<file path="src/rtl/fetch_pkg.sv">
// Shared types and constants for the dual-issue fetch front end.
package fetch_pkg;

    typedef logic [31:0] inst_t;
    typedef logic [63:0] fetch_pair_t;

    localparam inst_t       NOP_INST       = 32'h0000_0013;
    localparam logic [31:0] FETCH_RESET_PC = 32'h0000_0000;

    function automatic logic [31:0] align8(input logic [31:0] addr);
        return {addr[31:3], 3'b000};
    endfunction

endpackage

</file>
<file path="src/rtl/fetch_queue.sv">
// Circular instruction queue: up to two pushes and two pops per cycle, flush, head/head+1 read ports.
module fetch_queue
    import fetch_pkg::*;
#(
    parameter int DEPTH = 8
) (
    input  logic                     clock,
    input  logic                     reset_n,
    input  logic                     flush_i,
    input  logic [1:0]               wr_n_i,
    input  inst_t                    wr0_i,
    input  inst_t                    wr1_i,
    input  logic [1:0]               rd_n_i,
    output inst_t                    head0_o,
    output inst_t                    head1_o,
    output logic [$clog2(DEPTH):0]   count_o
);

    localparam int AW = $clog2(DEPTH);

    inst_t         mem_q [DEPTH];
    logic [AW-1:0] rd_ptr_q, rd_ptr_d, wr_ptr_q, wr_ptr_d;
    logic [AW:0]   count_q, count_d;
    logic [AW-1:0] rd_ptr_nx_s, wr_ptr_nx_s;

    assign rd_ptr_nx_s = rd_ptr_q + AW'(1'b1);
    assign wr_ptr_nx_s = wr_ptr_q + AW'(1'b1);
    assign head0_o     = mem_q[rd_ptr_q];
    assign head1_o     = mem_q[rd_ptr_nx_s];
    assign count_o     = count_q;

    // Next pointer/count; pointers wrap naturally at DEPTH
    always_comb begin
        rd_ptr_d = rd_ptr_q;
        wr_ptr_d = wr_ptr_q;
        count_d  = count_q;
        if (flush_i) begin
            rd_ptr_d = {AW{1'b0}};
            wr_ptr_d = {AW{1'b0}};
            count_d  = {(AW+1){1'b0}};
        end else begin
            rd_ptr_d = rd_ptr_q + AW'(rd_n_i);
            wr_ptr_d = wr_ptr_q + AW'(wr_n_i);
            count_d  = count_q + (AW+1)'(wr_n_i) - (AW+1)'(rd_n_i);
        end
    end

    // Pointer and count registers
    always_ff @(posedge clock) begin
        if (!reset_n) begin
            rd_ptr_q <= {AW{1'b0}};
            wr_ptr_q <= {AW{1'b0}};
            count_q  <= {(AW+1){1'b0}};
        end else begin
            rd_ptr_q <= rd_ptr_d;
            wr_ptr_q <= wr_ptr_d;
            count_q  <= count_d;
        end
    end

    // Storage writes; contents are only observed through count-gated reads
    always_ff @(posedge clock) begin
        if (!flush_i && (wr_n_i != 2'd0)) begin
            mem_q[wr_ptr_q] <= wr0_i;
        end
        if (!flush_i && (wr_n_i == 2'd2)) begin
            mem_q[wr_ptr_nx_s] <= wr1_i;
        end
    end

endmodule

</file>
<file path="src/rtl/fetch_unit.sv">
// Dual-issue fetch stage: PC, request credit, skip-tag FIFO, redirect drop logic.
// Optional starvation counter enabled by defining FETCH_PERF_CNT_EN.
module fetch_unit
    import fetch_pkg::*;
#(
    parameter int          DEPTH    = 8,
    parameter int          MAX_OUT  = 2,
    parameter logic [31:0] RESET_PC = FETCH_RESET_PC
) (
    input  logic        clock,
    input  logic        reset_n,
    output logic        imem_req_valid,
    input  logic        imem_req_ready,
    output logic [31:0] imem_req_addr,
    input  logic        imem_resp_valid,
    input  logic [63:0] imem_resp_data,
    input  logic        redirect_valid,
    input  logic [31:0] redirect_pc,
    output logic [31:0] inst_a,
    output logic [31:0] inst_b,
    output logic        inst_a_valid,
    output logic        inst_b_valid,
    output logic [31:0] pc_a,
    input  logic        decode_ready,
    output logic [31:0] perf_starve_cnt
);

    localparam int OW = $clog2(MAX_OUT + 1);
    localparam int CW = $clog2(DEPTH) + 1;

    logic [31:0]        fetch_pc_q, fetch_pc_d, pc_a_q, pc_a_d;
    logic [OW-1:0]      out_q, out_d, drop_q, drop_d, tcnt_q, tcnt_d;
    logic [MAX_OUT-1:0] tags_q, tags_d;
    logic [CW-1:0]      count_s;
    logic [31:0]        credit_s;
    logic               req_fire_s, resp_live_s, skip_s;
    logic [1:0]         wr_n_s, rd_n_s;
    inst_t              head0_s, head1_s, wr0_s;
    fetch_pair_t        resp_s;

    assign resp_s      = imem_resp_data;
    // Space for every in-flight response is reserved before the request goes out
    assign credit_s    = 32'(count_s) + (32'(out_q) << 1) + 32'd2;
    assign imem_req_valid = reset_n && !redirect_valid
                         && (32'(out_q) < 32'(MAX_OUT)) && (credit_s <= 32'(DEPTH));
    assign imem_req_addr  = align8(fetch_pc_q);
    assign req_fire_s  = imem_req_valid && imem_req_ready;
    assign resp_live_s = imem_resp_valid && (drop_q == {OW{1'b0}});
    assign skip_s      = tags_q[0];
    assign wr0_s       = skip_s ? resp_s[63:32] : resp_s[31:0];

    // Queue write/read counts; redirect suppresses both
    always_comb begin
        wr_n_s = 2'd0;
        rd_n_s = 2'd0;
        if (redirect_valid) begin
            wr_n_s = 2'd0;
            rd_n_s = 2'd0;
        end else begin
            if (resp_live_s) begin
                wr_n_s = skip_s ? 2'd1 : 2'd2;
            end else begin
                wr_n_s = 2'd0;
            end
            if (decode_ready && (count_s >= CW'(2))) begin
                rd_n_s = 2'd2;
            end else if (decode_ready && (count_s != {CW{1'b0}})) begin
                rd_n_s = 2'd1;
            end else begin
                rd_n_s = 2'd0;
            end
        end
    end

    // PC, outstanding/drop accounting and skip-tag FIFO next state
    always_comb begin
        out_d      = out_q + OW'(req_fire_s) - OW'(imem_resp_valid);
        drop_d     = drop_q;
        tags_d     = tags_q;
        tcnt_d     = tcnt_q;
        pc_a_d     = pc_a_q + {28'd0, rd_n_s, 2'b00};
        fetch_pc_d = fetch_pc_q;
        if (redirect_valid) begin
            drop_d     = out_d;
            tags_d     = {MAX_OUT{1'b0}};
            tcnt_d     = {OW{1'b0}};
            pc_a_d     = redirect_pc;
            fetch_pc_d = redirect_pc;
        end else begin
            if (imem_resp_valid && (drop_q != {OW{1'b0}})) begin
                drop_d = drop_q - OW'(1'b1);
            end else begin
                drop_d = drop_q;
            end
            if (resp_live_s) begin
                tags_d = tags_q >> 1;
                tcnt_d = tcnt_q - OW'(1'b1);
            end else begin
                tcnt_d = tcnt_q;
            end
            if (req_fire_s) begin
                fetch_pc_d = align8(fetch_pc_q) + 32'd8;
                for (int i = 0; i < MAX_OUT; i++) begin
                    if (OW'(i) == tcnt_d) begin
                        tags_d[i] = fetch_pc_q[2];
                    end else begin
                        tags_d[i] = tags_d[i];
                    end
                end
                tcnt_d = tcnt_d + OW'(1'b1);
            end else begin
                fetch_pc_d = fetch_pc_q;
            end
        end
    end

    // Control state registers
    always_ff @(posedge clock) begin
        if (!reset_n) begin
            fetch_pc_q <= RESET_PC;
            pc_a_q     <= RESET_PC;
            out_q      <= {OW{1'b0}};
            drop_q     <= {OW{1'b0}};
            tcnt_q     <= {OW{1'b0}};
            tags_q     <= {MAX_OUT{1'b0}};
        end else begin
            fetch_pc_q <= fetch_pc_d;
            pc_a_q     <= pc_a_d;
            out_q      <= out_d;
            drop_q     <= drop_d;
            tcnt_q     <= tcnt_d;
            tags_q     <= tags_d;
        end
    end

    fetch_queue #(.DEPTH(DEPTH)) u_queue (
        .clock   (clock),
        .reset_n (reset_n),
        .flush_i (redirect_valid),
        .wr_n_i  (wr_n_s),
        .wr0_i   (wr0_s),
        .wr1_i   (resp_s[63:32]),
        .rd_n_i  (rd_n_s),
        .head0_o (head0_s),
        .head1_o (head1_s),
        .count_o (count_s)
    );

    assign inst_a_valid = (count_s != {CW{1'b0}});
    assign inst_b_valid = (count_s >= CW'(2));
    assign inst_a       = inst_a_valid ? head0_s : NOP_INST;
    assign inst_b       = inst_b_valid ? head1_s : NOP_INST;
    assign pc_a         = pc_a_q;

`ifdef FETCH_PERF_CNT_EN
    logic [31:0] perf_q;

    // Cycles where decode was ready but nothing could be issued
    always_ff @(posedge clock) begin
        if (!reset_n) begin
            perf_q <= 32'd0;
        end else if (decode_ready && !inst_a_valid && !redirect_valid) begin
            perf_q <= perf_q + 32'd1;
        end else begin
            perf_q <= perf_q;
        end
    end

    assign perf_starve_cnt = perf_q;
`else
    assign perf_starve_cnt = 32'd0;
`endif

endmodule
</file>
<file path="config.mk">
export PLATFORM = asap7
export DESIGN_NAME = fetch_unit
export DESIGN_NICKNAME = d
export VERILOG_FILES = /design/src/rtl/fetch_pkg.sv /design/src/rtl/fetch_queue.sv /design/src/rtl/fetch_unit.sv
export SDC_FILE = /design/constraint.sdc
export NUM_CORES = 1
export LEC_CHECK = 0
export BUFFER_PORTS_ARGS = -buffer_cell BUFx2_ASAP7_75t_R
export CORE_MARGIN = 1
export CORE_UTILIZATION = 55
export CORNER = BC
export CTS_CLUSTER_SIZE = 16
export DETAILED_ROUTE_END_ITERATION = 16
export GPL_TIMING_DRIVEN = 0
export MAX_ROUTING_LAYER = M5
export PLACE_DENSITY = 0.75
export SYNTH_ARGS = -nofsm -noshare
export SYNTH_HDL_FRONTEND = slang
export SYNTH_SLANG_ARGS = --single-unit
</file>
<file path="constraint.sdc">
# times in ps, capacitances in fF
create_clock -name clock -period 432 [get_ports clock]
set_clock_uncertainty 5 [all_clocks]
set_input_delay 86.4 -clock clock [delete_from_list [all_inputs] [get_ports clock]]
set_output_delay 86.4 -clock clock [all_outputs]
set_load 2 [all_outputs]
</file>
==> results of run 1 <==
-- through the flow --
| step | total power, mW | instance area (µm²) |
|---|---|---|
| after floorplan | 2.313 | 314.1 |
| after global placement | 2.513 | 335.8 |
| after detailed placement | 2.526 | 335.8 |
| after CTS | 3.419 | 343.4 |
| after global routing | 3.503 | 343.4 |
| final | 3.441 | 343.4 |
-- synthesized netlist by cell type, types with 3 or more instances --
library cell | instances | area (µm²)
OR3x1 | 84 | 7.348
AOI22x1 | 3 | 0.4374
XNOR2x2 | 21 | 3.368
AOI21x1 | 14 | 1.633
OAI21x1 | 8 | 0.9331
OA21x2 | 51 | 5.205
BUFx2 | 277 | 20.19
DFFHQNx1 | 336 | 97.98
AO21x1 | 384 | 33.59
OR2x2 | 90 | 7.873
AND2x2 | 68 | 5.949
OR5x1 | 10 | 1.166
AO22x1 | 20 | 2.624
NOR3x1 | 8 | 1.283
AND5x1 | 17 | 1.983
AND4x1 | 16 | 1.633
OAI22x1 | 23 | 3.353
AO32x1 | 92 | 10.73
OR4x1 | 24 | 2.449
AOI211x1 | 3 | 0.5249
NOR2x1 | 108 | 9.448
NAND2x1 | 167 | 14.61
AO221x1 | 119 | 17.35
BUFx6f | 4 | 0.5832
OA211x2 | 315 | 36.74
BUFx3 | 18 | 1.575
AND3x1 | 56 | 4.899
INVx1 | 320 | 14.00
-- layout by cell type (no fill, tap or decap), types with 22 or more instances in the layout --
cell type    n
OR2x2       90
OA211x2    315
INVx1      319
BUFx16f     22
TIELOx1     35
OA21x2      51
AND3x1      56
AO221x1    119
AO32x1      92
BUFx2      504
NOR2x1     108
NAND2x1    167
OR3x1       84
OAI22x1     23
AO21x1     384
OR4x1       24
DFFHQNx1   336
AND2x2      68
-- worst paths after layout --
check                              endpoint                           start  slack [ps]
min reg2reg  u_queue.mem_q[1][16]$_DFFE_PP_  u_queue.mem_q[1][16]$_DFFE_PP_          41
max reg2reg   u_queue.count_o[2]$_SDFF_PP0_   u_queue.count_o[2]$_SDFF_PP0_         106
min             fetch_pc_q[12]$_SDFFE_PN0P_                 redirect_pc[12]          21
max                              inst_b[26]  u_queue.rd_ptr_q[2]$_SDFF_PP0_          11
-- routing by layer --
metal  vias to the layer above  track usage, %  part of all wire (%)
M1                       10080               -                     -
M2                       15130           38.44                    29
M3                        3424           38.31                    48
M4                         513           6.326                    17
M5                           0           5.742                   5.5
M6                           0               -                     0
M7                           -               -                     0
-- report_power, final --
group          switching, mW  internal (mW)  total, mW
logic                  0.476          0.500      0.976
clock network          0.432          0.498      0.930
registers              0.106           1.43       1.54
total                   1.01           2.43       3.44
-- critical path: cells and delay by family, from the launching register on --
family / cells / cell delay [ps]
buffers and inverters: 5 / 142
and+or+nand+nor: 1 / 18
AOI/OAI and AO/OA: 2 / 41
DFF: 1 / 47
-- logic make-up after synthesis --
logic type / after synthesis / share of synthesized area (%)
AOI/OAI and AO/OA: 1037 / 36.49
xor gates and xnor gates: 25 / 1.292
adders and majority gates: 2 / 0.1306
buffers and inverters: 624 / 11.76
DFF: 336 / 31.34
other: 1 / 0.01399
and+or+nand+nor: 653 / 18.97
-- sequential cells by signal (all words and copies together), names as in the netlist, 3 cells and up --
register          cells
u_queue.rd_ptr_q      3
u_queue.mem_q       256
pc_a                 32
u_queue.wr_ptr_q      3
fetch_pc_q           30
u_queue.count_o       4
-- cell type report --
class	instances	area share, %
tie	35	0.4458
tap	176	1.495
sequential	336	28.53
inverter	323	4.135
multi-input combinational	1717	51.79
timing repair buffer	227	4.819
buffer	301	6.577
clock buffer	25	2.208
==> results.yml, run 1 <==
worst_hold_path:
  hold_depth: 2
  hold_class: "input port to flip-flop"
floorplan:
  core_area_um2: 565.8
  die-area_um2: 667.8
  pin_count: 265
  fp.dieH_um: 25.84
  rows: 88
  initial_core_util_pct: 55.25
  die_x_um: 25.84
finish:
  multi_input_area_um2: 177.8
  fillerInstances: 3108
  area_growth_syn_to_layout_pct: 9.840
  diodes: 0
  fin_nets: 3069
  fin_util_pct: 60.69
  finalNonFillerCells: 3140
  drive_gt1_share_pct: 37.55
  regArea_um2: 97.98
synthesis:
  synth_cells: 2678
  synth-seq-area-share_pct: 31.34
  yosys.cell_types.count: 43
  synthFlopType: "DFFHQNx1"
  async_reset_ff_share_pct: 0
  syn_avg_cell_area_um2: 0.1167
  syn_area_um2: 312.6
  synth_warnings: 1
  ys_ff_latch: 336
sta:
  fin_setup_tns_ps: 0
  slew_violations: 0
  relSlewSlack_pct: 78.02
  hold_violations: 0
  finalCritPeriodShare_pct: 97.36
  setup_violations: 0
  holdWs_ps: 21.25
  rsz0062_at_grt: "false"
  period_minus_slack_ps: 420.6
  tightest_slew_ps: 70.34
  fmax_mhz: 2378
  worst_slack_ps: 11.41
clocking:
  clock_sinks: 336
  cts_buffer_depth: 3
  cts-root-buf: "BUFx8"
  cts-hold-fix-buffers: 0
  clk_latency_ps: 74
  cts_tree: "built"
  cts_setup_buffers: 0
  cts.htree.levels: 1
  cts_made_buffers: 24
  clk_pin_slew_ps: 14
  cts_resized: 1
grt:
  grt_pass1_wl_mm: 15.00
  gr-total-overflow: 0
  grt_pass1_vias: 25450
  grt_max_degree: 17
  grt.total_usage_pct: 23.76
routing:
  initialDrtViolationCount: 1011
  via_per_inst: 9.281
  drc: 0
  dr.pass1.iters: 5
  wl_m3_mm: 5.082
  wl_m4_mm: 1.845
  wl_mm: 10.66
  wire_per_inst_um: 3.394
  wl_m2_mm: 3.142
  drtAntennaViolNets: 0
  vias: 29140
placement:
  place_ws_ps: 49.70
  place_hpwl_mm: 7.894
  gp_congestion: 0.7403
  port_buffers: 227
  placed_cells_incl_taps: 3115
power_and_ir_drop:
  static-leakage-power_nw: 234.0
  power_density_nw_per_um2: 10020
  peakVddDrop_uv: 4268
critical_path:
  slowest_stage: "DFFHQNx1"
  cp.required_ps: 341
  critPathKind: "flip-flop to primary output"
  max_stage_delay_ps: 47
  cp-start-kind: "flip-flop"
  ff2ff_path_depth: 13
  worstPathArrival_ps: 329
  path_common_cell: "BUFx2"
  end_kind: "primary output"
  critPathMaxFanout: 10
  worstPathCellList: "BUFx2 -> INVx2 -> BUFx2 -> BUFx2 -> OAI22x1 -> OR2x2 -> OA211x2 -> BUFx2"
status:
  status: "completed"
job:
  cap_violations: 0
Note: power is estimated with default switching activity, not from simulation.
==> run 2, diff against run 1 <==
--- a/config.mk
+++ b/config.mk
@@ -14,6 +14,7 @@
 export GPL_TIMING_DRIVEN = 0
 export MAX_ROUTING_LAYER = M5
 export PLACE_DENSITY = 0.75
+export SETUP_SLACK_MARGIN = 15.0
 export SYNTH_ARGS = -nofsm -noshare
 export SYNTH_HDL_FRONTEND = slang
 export SYNTH_SLANG_ARGS = --single-unit
==> run 2 against run 1 <==
Net effect:
- clock power barely moved
- global-route usage is the same
- wire length about the same
- clock-buffer cell count unchanged
- fmax is 1.7% higher
- sequential power barely moved
- register-to-register slack is essentially flat
- largest power group unchanged
- first-iteration DRC count grew 2.7%
- design area hardly changed
- utilization is essentially flat
- worst hold slack better by 0.49 ps
- cell count stayed put
==> results.yml, run 2 (synthesized netlist as in run 1, its figures left out) <==
floorplan:
  die-area_um2: 667.8
  initial_core_util_pct: 55.25
  core_area_um2: 565.8
  die_x_um: 25.84
  fp.dieH_um: 25.84
  pin_count: 265
  rows: 88
clocking:
  cts_buffer_depth: 3
  clk_latency_ps: 74
  cts-root-buf: "BUFx8"
  clock_sinks: 336
  cts-hold-fix-buffers: 0
  clk_pin_slew_ps: 13
  cts.htree.levels: 1
  cts_setup_buffers: 0
  cts_tree: "built"
  cts_made_buffers: 24
power_and_ir_drop:
  peakVddDrop_uv: 4298
  power_density_nw_per_um2: 10030
  power_mw: 3.443
  static-leakage-power_nw: 234.1
routing:
  wire_per_inst_um: 3.394
  drc: 0
  initialDrtViolationCount: 1038
  via_per_inst: 9.235
  dr.pass1.iters: 7
  vias: 29000
  drtAntennaViolNets: 0
  wl_mm: 10.66
sta:
  holdWs_ps: 21.74
  setup_violations: 0
  finalCritPeriodShare_pct: 95.76
  hold_violations: 0
  fmax_mhz: 2417
  relSlewSlack_pct: 77.99
  worst_slack_ps: 18.32
  period_minus_slack_ps: 413.7
  rsz0062_at_grt: "true"
  fin_setup_tns_ps: 0
  slew_violations: 0
  tightest_slew_ps: 70.43
finish:
  fin_nets: 3069
  finalNonFillerCells: 3140
  final_common_cell: "BUFx2"
  largest_reg_flops: 256
  top_register: "u_queue.mem_q"
  fin_util_pct: 60.70
  drive_gt1_share_pct: 37.55
  finish.instance_area_um2: 343.4
  area_growth_syn_to_layout_pct: 9.854
  diodes: 0
  layout_common_cells: "BUFx2, AO21x1, DFFHQNx1, INVx1, OA211x2"
grt:
  grt.m4_usage_pct: 6.326
  m3_usage_pct: 38.31
  grt.total_usage_pct: 23.76
  grt_pass1_wl_mm: 15.00
  grt_pass1_vias: 25450
  grt_max_degree: 17
  gr-total-overflow: 0
  m2_usage_pct: 38.44
  busiest_layer: "M2"
critical_path:
  worstPathArrival_ps: 322
  critPathMaxFanout: 10
  end_kind: "primary output"
  startpoint: "u_queue.rd_ptr_q[1]$_SDFF_PP0_"
  timing.rr.start: "u_queue.count_o[2]$_SDFF_PP0_"
  cp-start-kind: "flip-flop"
  critPathKind: "flip-flop to primary output"
  r2r_slack_ps: 105
  cp.required_ps: 341
status:
  status: "completed"
placement:
  gp_congestion: 0.7403
  place_area_um2: 335.8
  placed_cells_incl_taps: 3115
  port_buffers: 227
  place_ws_ps: 49.70
  place_hpwl_mm: 7.894
worst_hold_path:
  hold_class: "input port to flip-flop"
  worstHoldStart: "redirect_pc[12]"
job:
  cap_violations: 0
run 2: cell types whose count changed in the layout (fill, tap and decap cells not counted):
cell	before	now
BUFx2	504	501
BUFx3	18	21
run 2: final cells by class:
cell class              instances  area (µm²)
clock buffers                  25       7.582
repair buffers                227       16.55
fillers                      3107       222.4
multi-input cells            1717       177.8
plain buffers                 301       22.63
tie cells                      35       1.531
inverters                     323       14.20
flip-flops and latches        336       97.98
well taps                     176       5.132
run 2: path summary, 6_finish.rpt:
kind	end	depth (start not counted)
setup reg to reg	u_queue.count_o[2]$_SDFF_PP0_	13
hold / removal	fetch_pc_q[12]$_SDFFE_PN0P_	2
setup / recovery	inst_b[8]	8
hold reg to reg	u_queue.mem_q[1][31]$_DFFE_PP_	2
run 2: worst max-delay path, stage by stage, from the launching register on:
cell,delay (ps)
DFFHQNx1,34
BUFx2,22
BUFx2,29
BUFx2,35
BUFx2,36
AO21x1,27
AO21x1,18
OA211x2,23
BUFx2,16
run 2: where the power goes:
group          leakage (nW)  switching, mW  internal [mW]
Clock                  7.63          0.433          0.498
Sequential             51.9          0.106           1.43
Combinational           175          0.476          0.500
run 2: what timing repair did:
action	CTS	global route
pin swaps	0	0
gates resized for setup	2	2
endpoints found under the setup margin	10	4
gates cloned	0	0
run 2: per-layer routing:
layer,wire length [µm],vias to the layer above
M1,-,10080
M2,3128,15060
M3,5096,3363
M4,1869,492
M5,562,0
M6,0,0
M7,0,-
==> run 3, diff against run 2 <==
--- a/constraint.sdc
+++ b/constraint.sdc
@@ -3,4 +3,4 @@
 set_clock_uncertainty 5 [all_clocks]
 set_input_delay 86.4 -clock clock [delete_from_list [all_inputs] [get_ports clock]]
 set_output_delay 86.4 -clock clock [all_outputs]
-set_load 2 [all_outputs]
+set_load 10 [all_outputs]
==> run 3 against run 2 <==
Net effect:
- critical path depth did not move
- sequential cell count did not move
- wire length barely moved
- highest routed layer unchanged
- sequential share of layout area barely moved
- largest power group unchanged
- total power rose by 4.8%
- first-iteration DRC count fell by 5.2%
==> results.yml, run 3 (synthesized netlist as in run 1, its figures left out) <==
grt:
  gr-total-overflow: 0
  grt.total_usage_pct: 23.76
  grt_max_degree: 17
  grt_pass1_vias: 25450
  grt_pass1_wl_mm: 15.00
power_and_ir_drop:
  peakVddDrop_uv: 4266
  seq_power_share_pct: 42.5
  p_sw_mw: 1.179
  power.internal_mw: 2.430
  power.clock.fraction_pct: 25.8
  power_density_nw_per_um2: 10500
  comb_power_share_pct: 31.7
  switching_share_pct: 32.67
  static-leakage-power_nw: 234.7
critical_path:
  ff2ff_path_depth: 13
  crit_family: "buffers and inverters"
  critPathMaxFanout: 10
  worstPathCellList: "BUFx2 -> BUFx2 -> BUFx3 -> BUFx2 -> OA211x2 -> AO21x1 -> OA211x2 -> BUFx2"
  crit_cells: 8
  path_buf_inv: 5
  r2r-end: "u_queue.count_o[2]$_SDFF_PP0_"
  crit_path_end: "inst_b[7]"
  r2r_slack_ps: 106
  cp-start-kind: "flip-flop"
  critPathKind: "flip-flop to primary output"
  end_kind: "primary output"
  max_stage_delay_ps: 34
  path_common_cell: "BUFx2"
  slowest_stage: "DFFHQNx1"
  timing.rr.start: "u_queue.count_o[2]$_SDFF_PP0_"
  startpoint: "u_queue.rd_ptr_q[1]$_SDFF_PP0_"
  cp.required_ps: 341
  worstPathArrival_ps: 321
sta:
  period_minus_slack_ps: 412.9
  setup_violations: 0
  rsz0062_at_grt: "false"
  slew_violations: 0
  tightest_slew_ps: 70.67
  fin_setup_tns_ps: 0
  finalCritPeriodShare_pct: 95.58
  fmax_mhz: 2422
  relSlewSlack_pct: 77.92
  hold_violations: 0
clocking:
  clk_pin_slew_ps: 13
  cts-hold-fix-buffers: 0
  cts_tree: "built"
  clock_sinks: 336
  cts_made_buffers: 24
  cts_buffer_depth: 3
  clk_latency_ps: 74
  cts-root-buf: "BUFx8"
  cts.htree.levels: 1
finish:
  area_growth_syn_to_layout_pct: 9.933
  layout_common_cells: "BUFx2, AO21x1, DFFHQNx1, INVx1, OA211x2"
  drive_gt1_share_pct: 37.58
  fin_util_pct: 60.74
  regArea_um2: 97.98
  fillerInstances: 3106
  top_register: "u_queue.mem_q"
  fin_nets: 3069
  largest_reg_flops: 256
  diodes: 0
  final_common_cell: "BUFx2"
  finish.instance_area_um2: 343.7
  multi_input_area_um2: 177.9
routing:
  drc: 0
  via_per_inst: 9.273
  wire_per_inst_um: 3.396
  drtAntennaViolNets: 0
  wl_mm: 10.66
  dr.pass1.iters: 4
  vias: 29120
  initialDrtViolationCount: 984
placement:
  place_hpwl_mm: 7.894
  gp_congestion: 0.7403
  port_buffers: 227
  place_area_um2: 335.8
worst_hold_path:
  hold_class: "input port to flip-flop"
  worstHoldStart: "redirect_pc[12]"
floorplan:
  rows: 88
  initial_core_util_pct: 55.25
  die_x_um: 25.84
  core_area_um2: 565.8
  fp.dieH_um: 25.84
  die-area_um2: 667.8
  pin_count: 265
job:
  cap_violations: 0
status:
  status: "completed"
[run 3: changes by cell type in the layout (fill, tap and decap cells not counted)]
| cell | previous run | this run |
|---|---|---|
| INVx1 | 319 | 318 |
| AND2x2 | 68 | 67 |
| BUFx4f | 2 | 4 |
| BUFx3 | 21 | 27 |
| INVx2 | 3 | 4 |
| BUFx2 | 501 | 493 |
| AND2x4 | 0 | 1 |
[run 3: routing by layer]
metal  up-vias  routed length, µm  track usage (%)
M1       10080                  -                -
M3        3365               5095            38.27
M6           0                  0                -
M2       15140               3169            38.42
M4         530               1820            6.343
M7           -                  0                -
M5           0                578            5.772
[run 3: layout make-up]
class	instances	share of cell area, %
Buffer	301	6.635
Clock buffer	25	2.206
Inverter	323	4.136
Multi-Input combinational cell	1717	51.76
Sequential cell	336	28.51
Tap cell	176	1.493
Tie cell	35	0.4454
Timing Repair Buffer	227	4.815
[run 3: worst min path at each step]
stage / to / slack [ps] / cells past startpoint
2_1_floorplan: u_queue.mem_q[3][11]$_DFFE_PP_ / 38 / 2
3_3_place_gp: tags_q[1]$_SDFF_PP0_ / 39 / 2
3_5_place_dp: u_queue.mem_q[3][2]$_DFFE_PP_ / 40 / 2
4_1_cts: fetch_pc_q[12]$_SDFFE_PN0P_ / 17 / 2
5_1_grt: fetch_pc_q[12]$_SDFFE_PN0P_ / 19 / 2
6_report: fetch_pc_q[12]$_SDFFE_PN0P_ / 22 / 2
[run 3: timing repair]
item | CTS | global route
gates resized for setup | 7 | 9
setup buffers | 0 | 0
setup endpoints to repair | 49 | 36
[run 3: per-stage QoR]
step / hold slack, ps / power [mW] / worst slack [ps] / cells
6_report: 22.02 / 3.609 / 19.11 / 3140
5_1_grt: 18.91 / 3.669 / 14.35 / 3140
4_1_cts: 17.49 / 3.585 / 13.99 / 3140
3_5_place_dp: 39.89 / 2.692 / 49.70 / 3115
3_3_place_gp: 39.29 / 2.679 / 52.90 / 3115
2_1_floorplan: 38.46 / 2.479 / 85.54 / 2712
[run 3: power by group through the flow]
stage	clock network (mW)	logic (mW)	registers [mW]
final	0.930	1.14	1.53
after global placement	0	1.11	1.57
after floorplan	0	0.921	1.56
after detailed placement	0	1.12	1.57
after CTS	0.925	1.13	1.53
after global routing	0.957	1.17	1.54
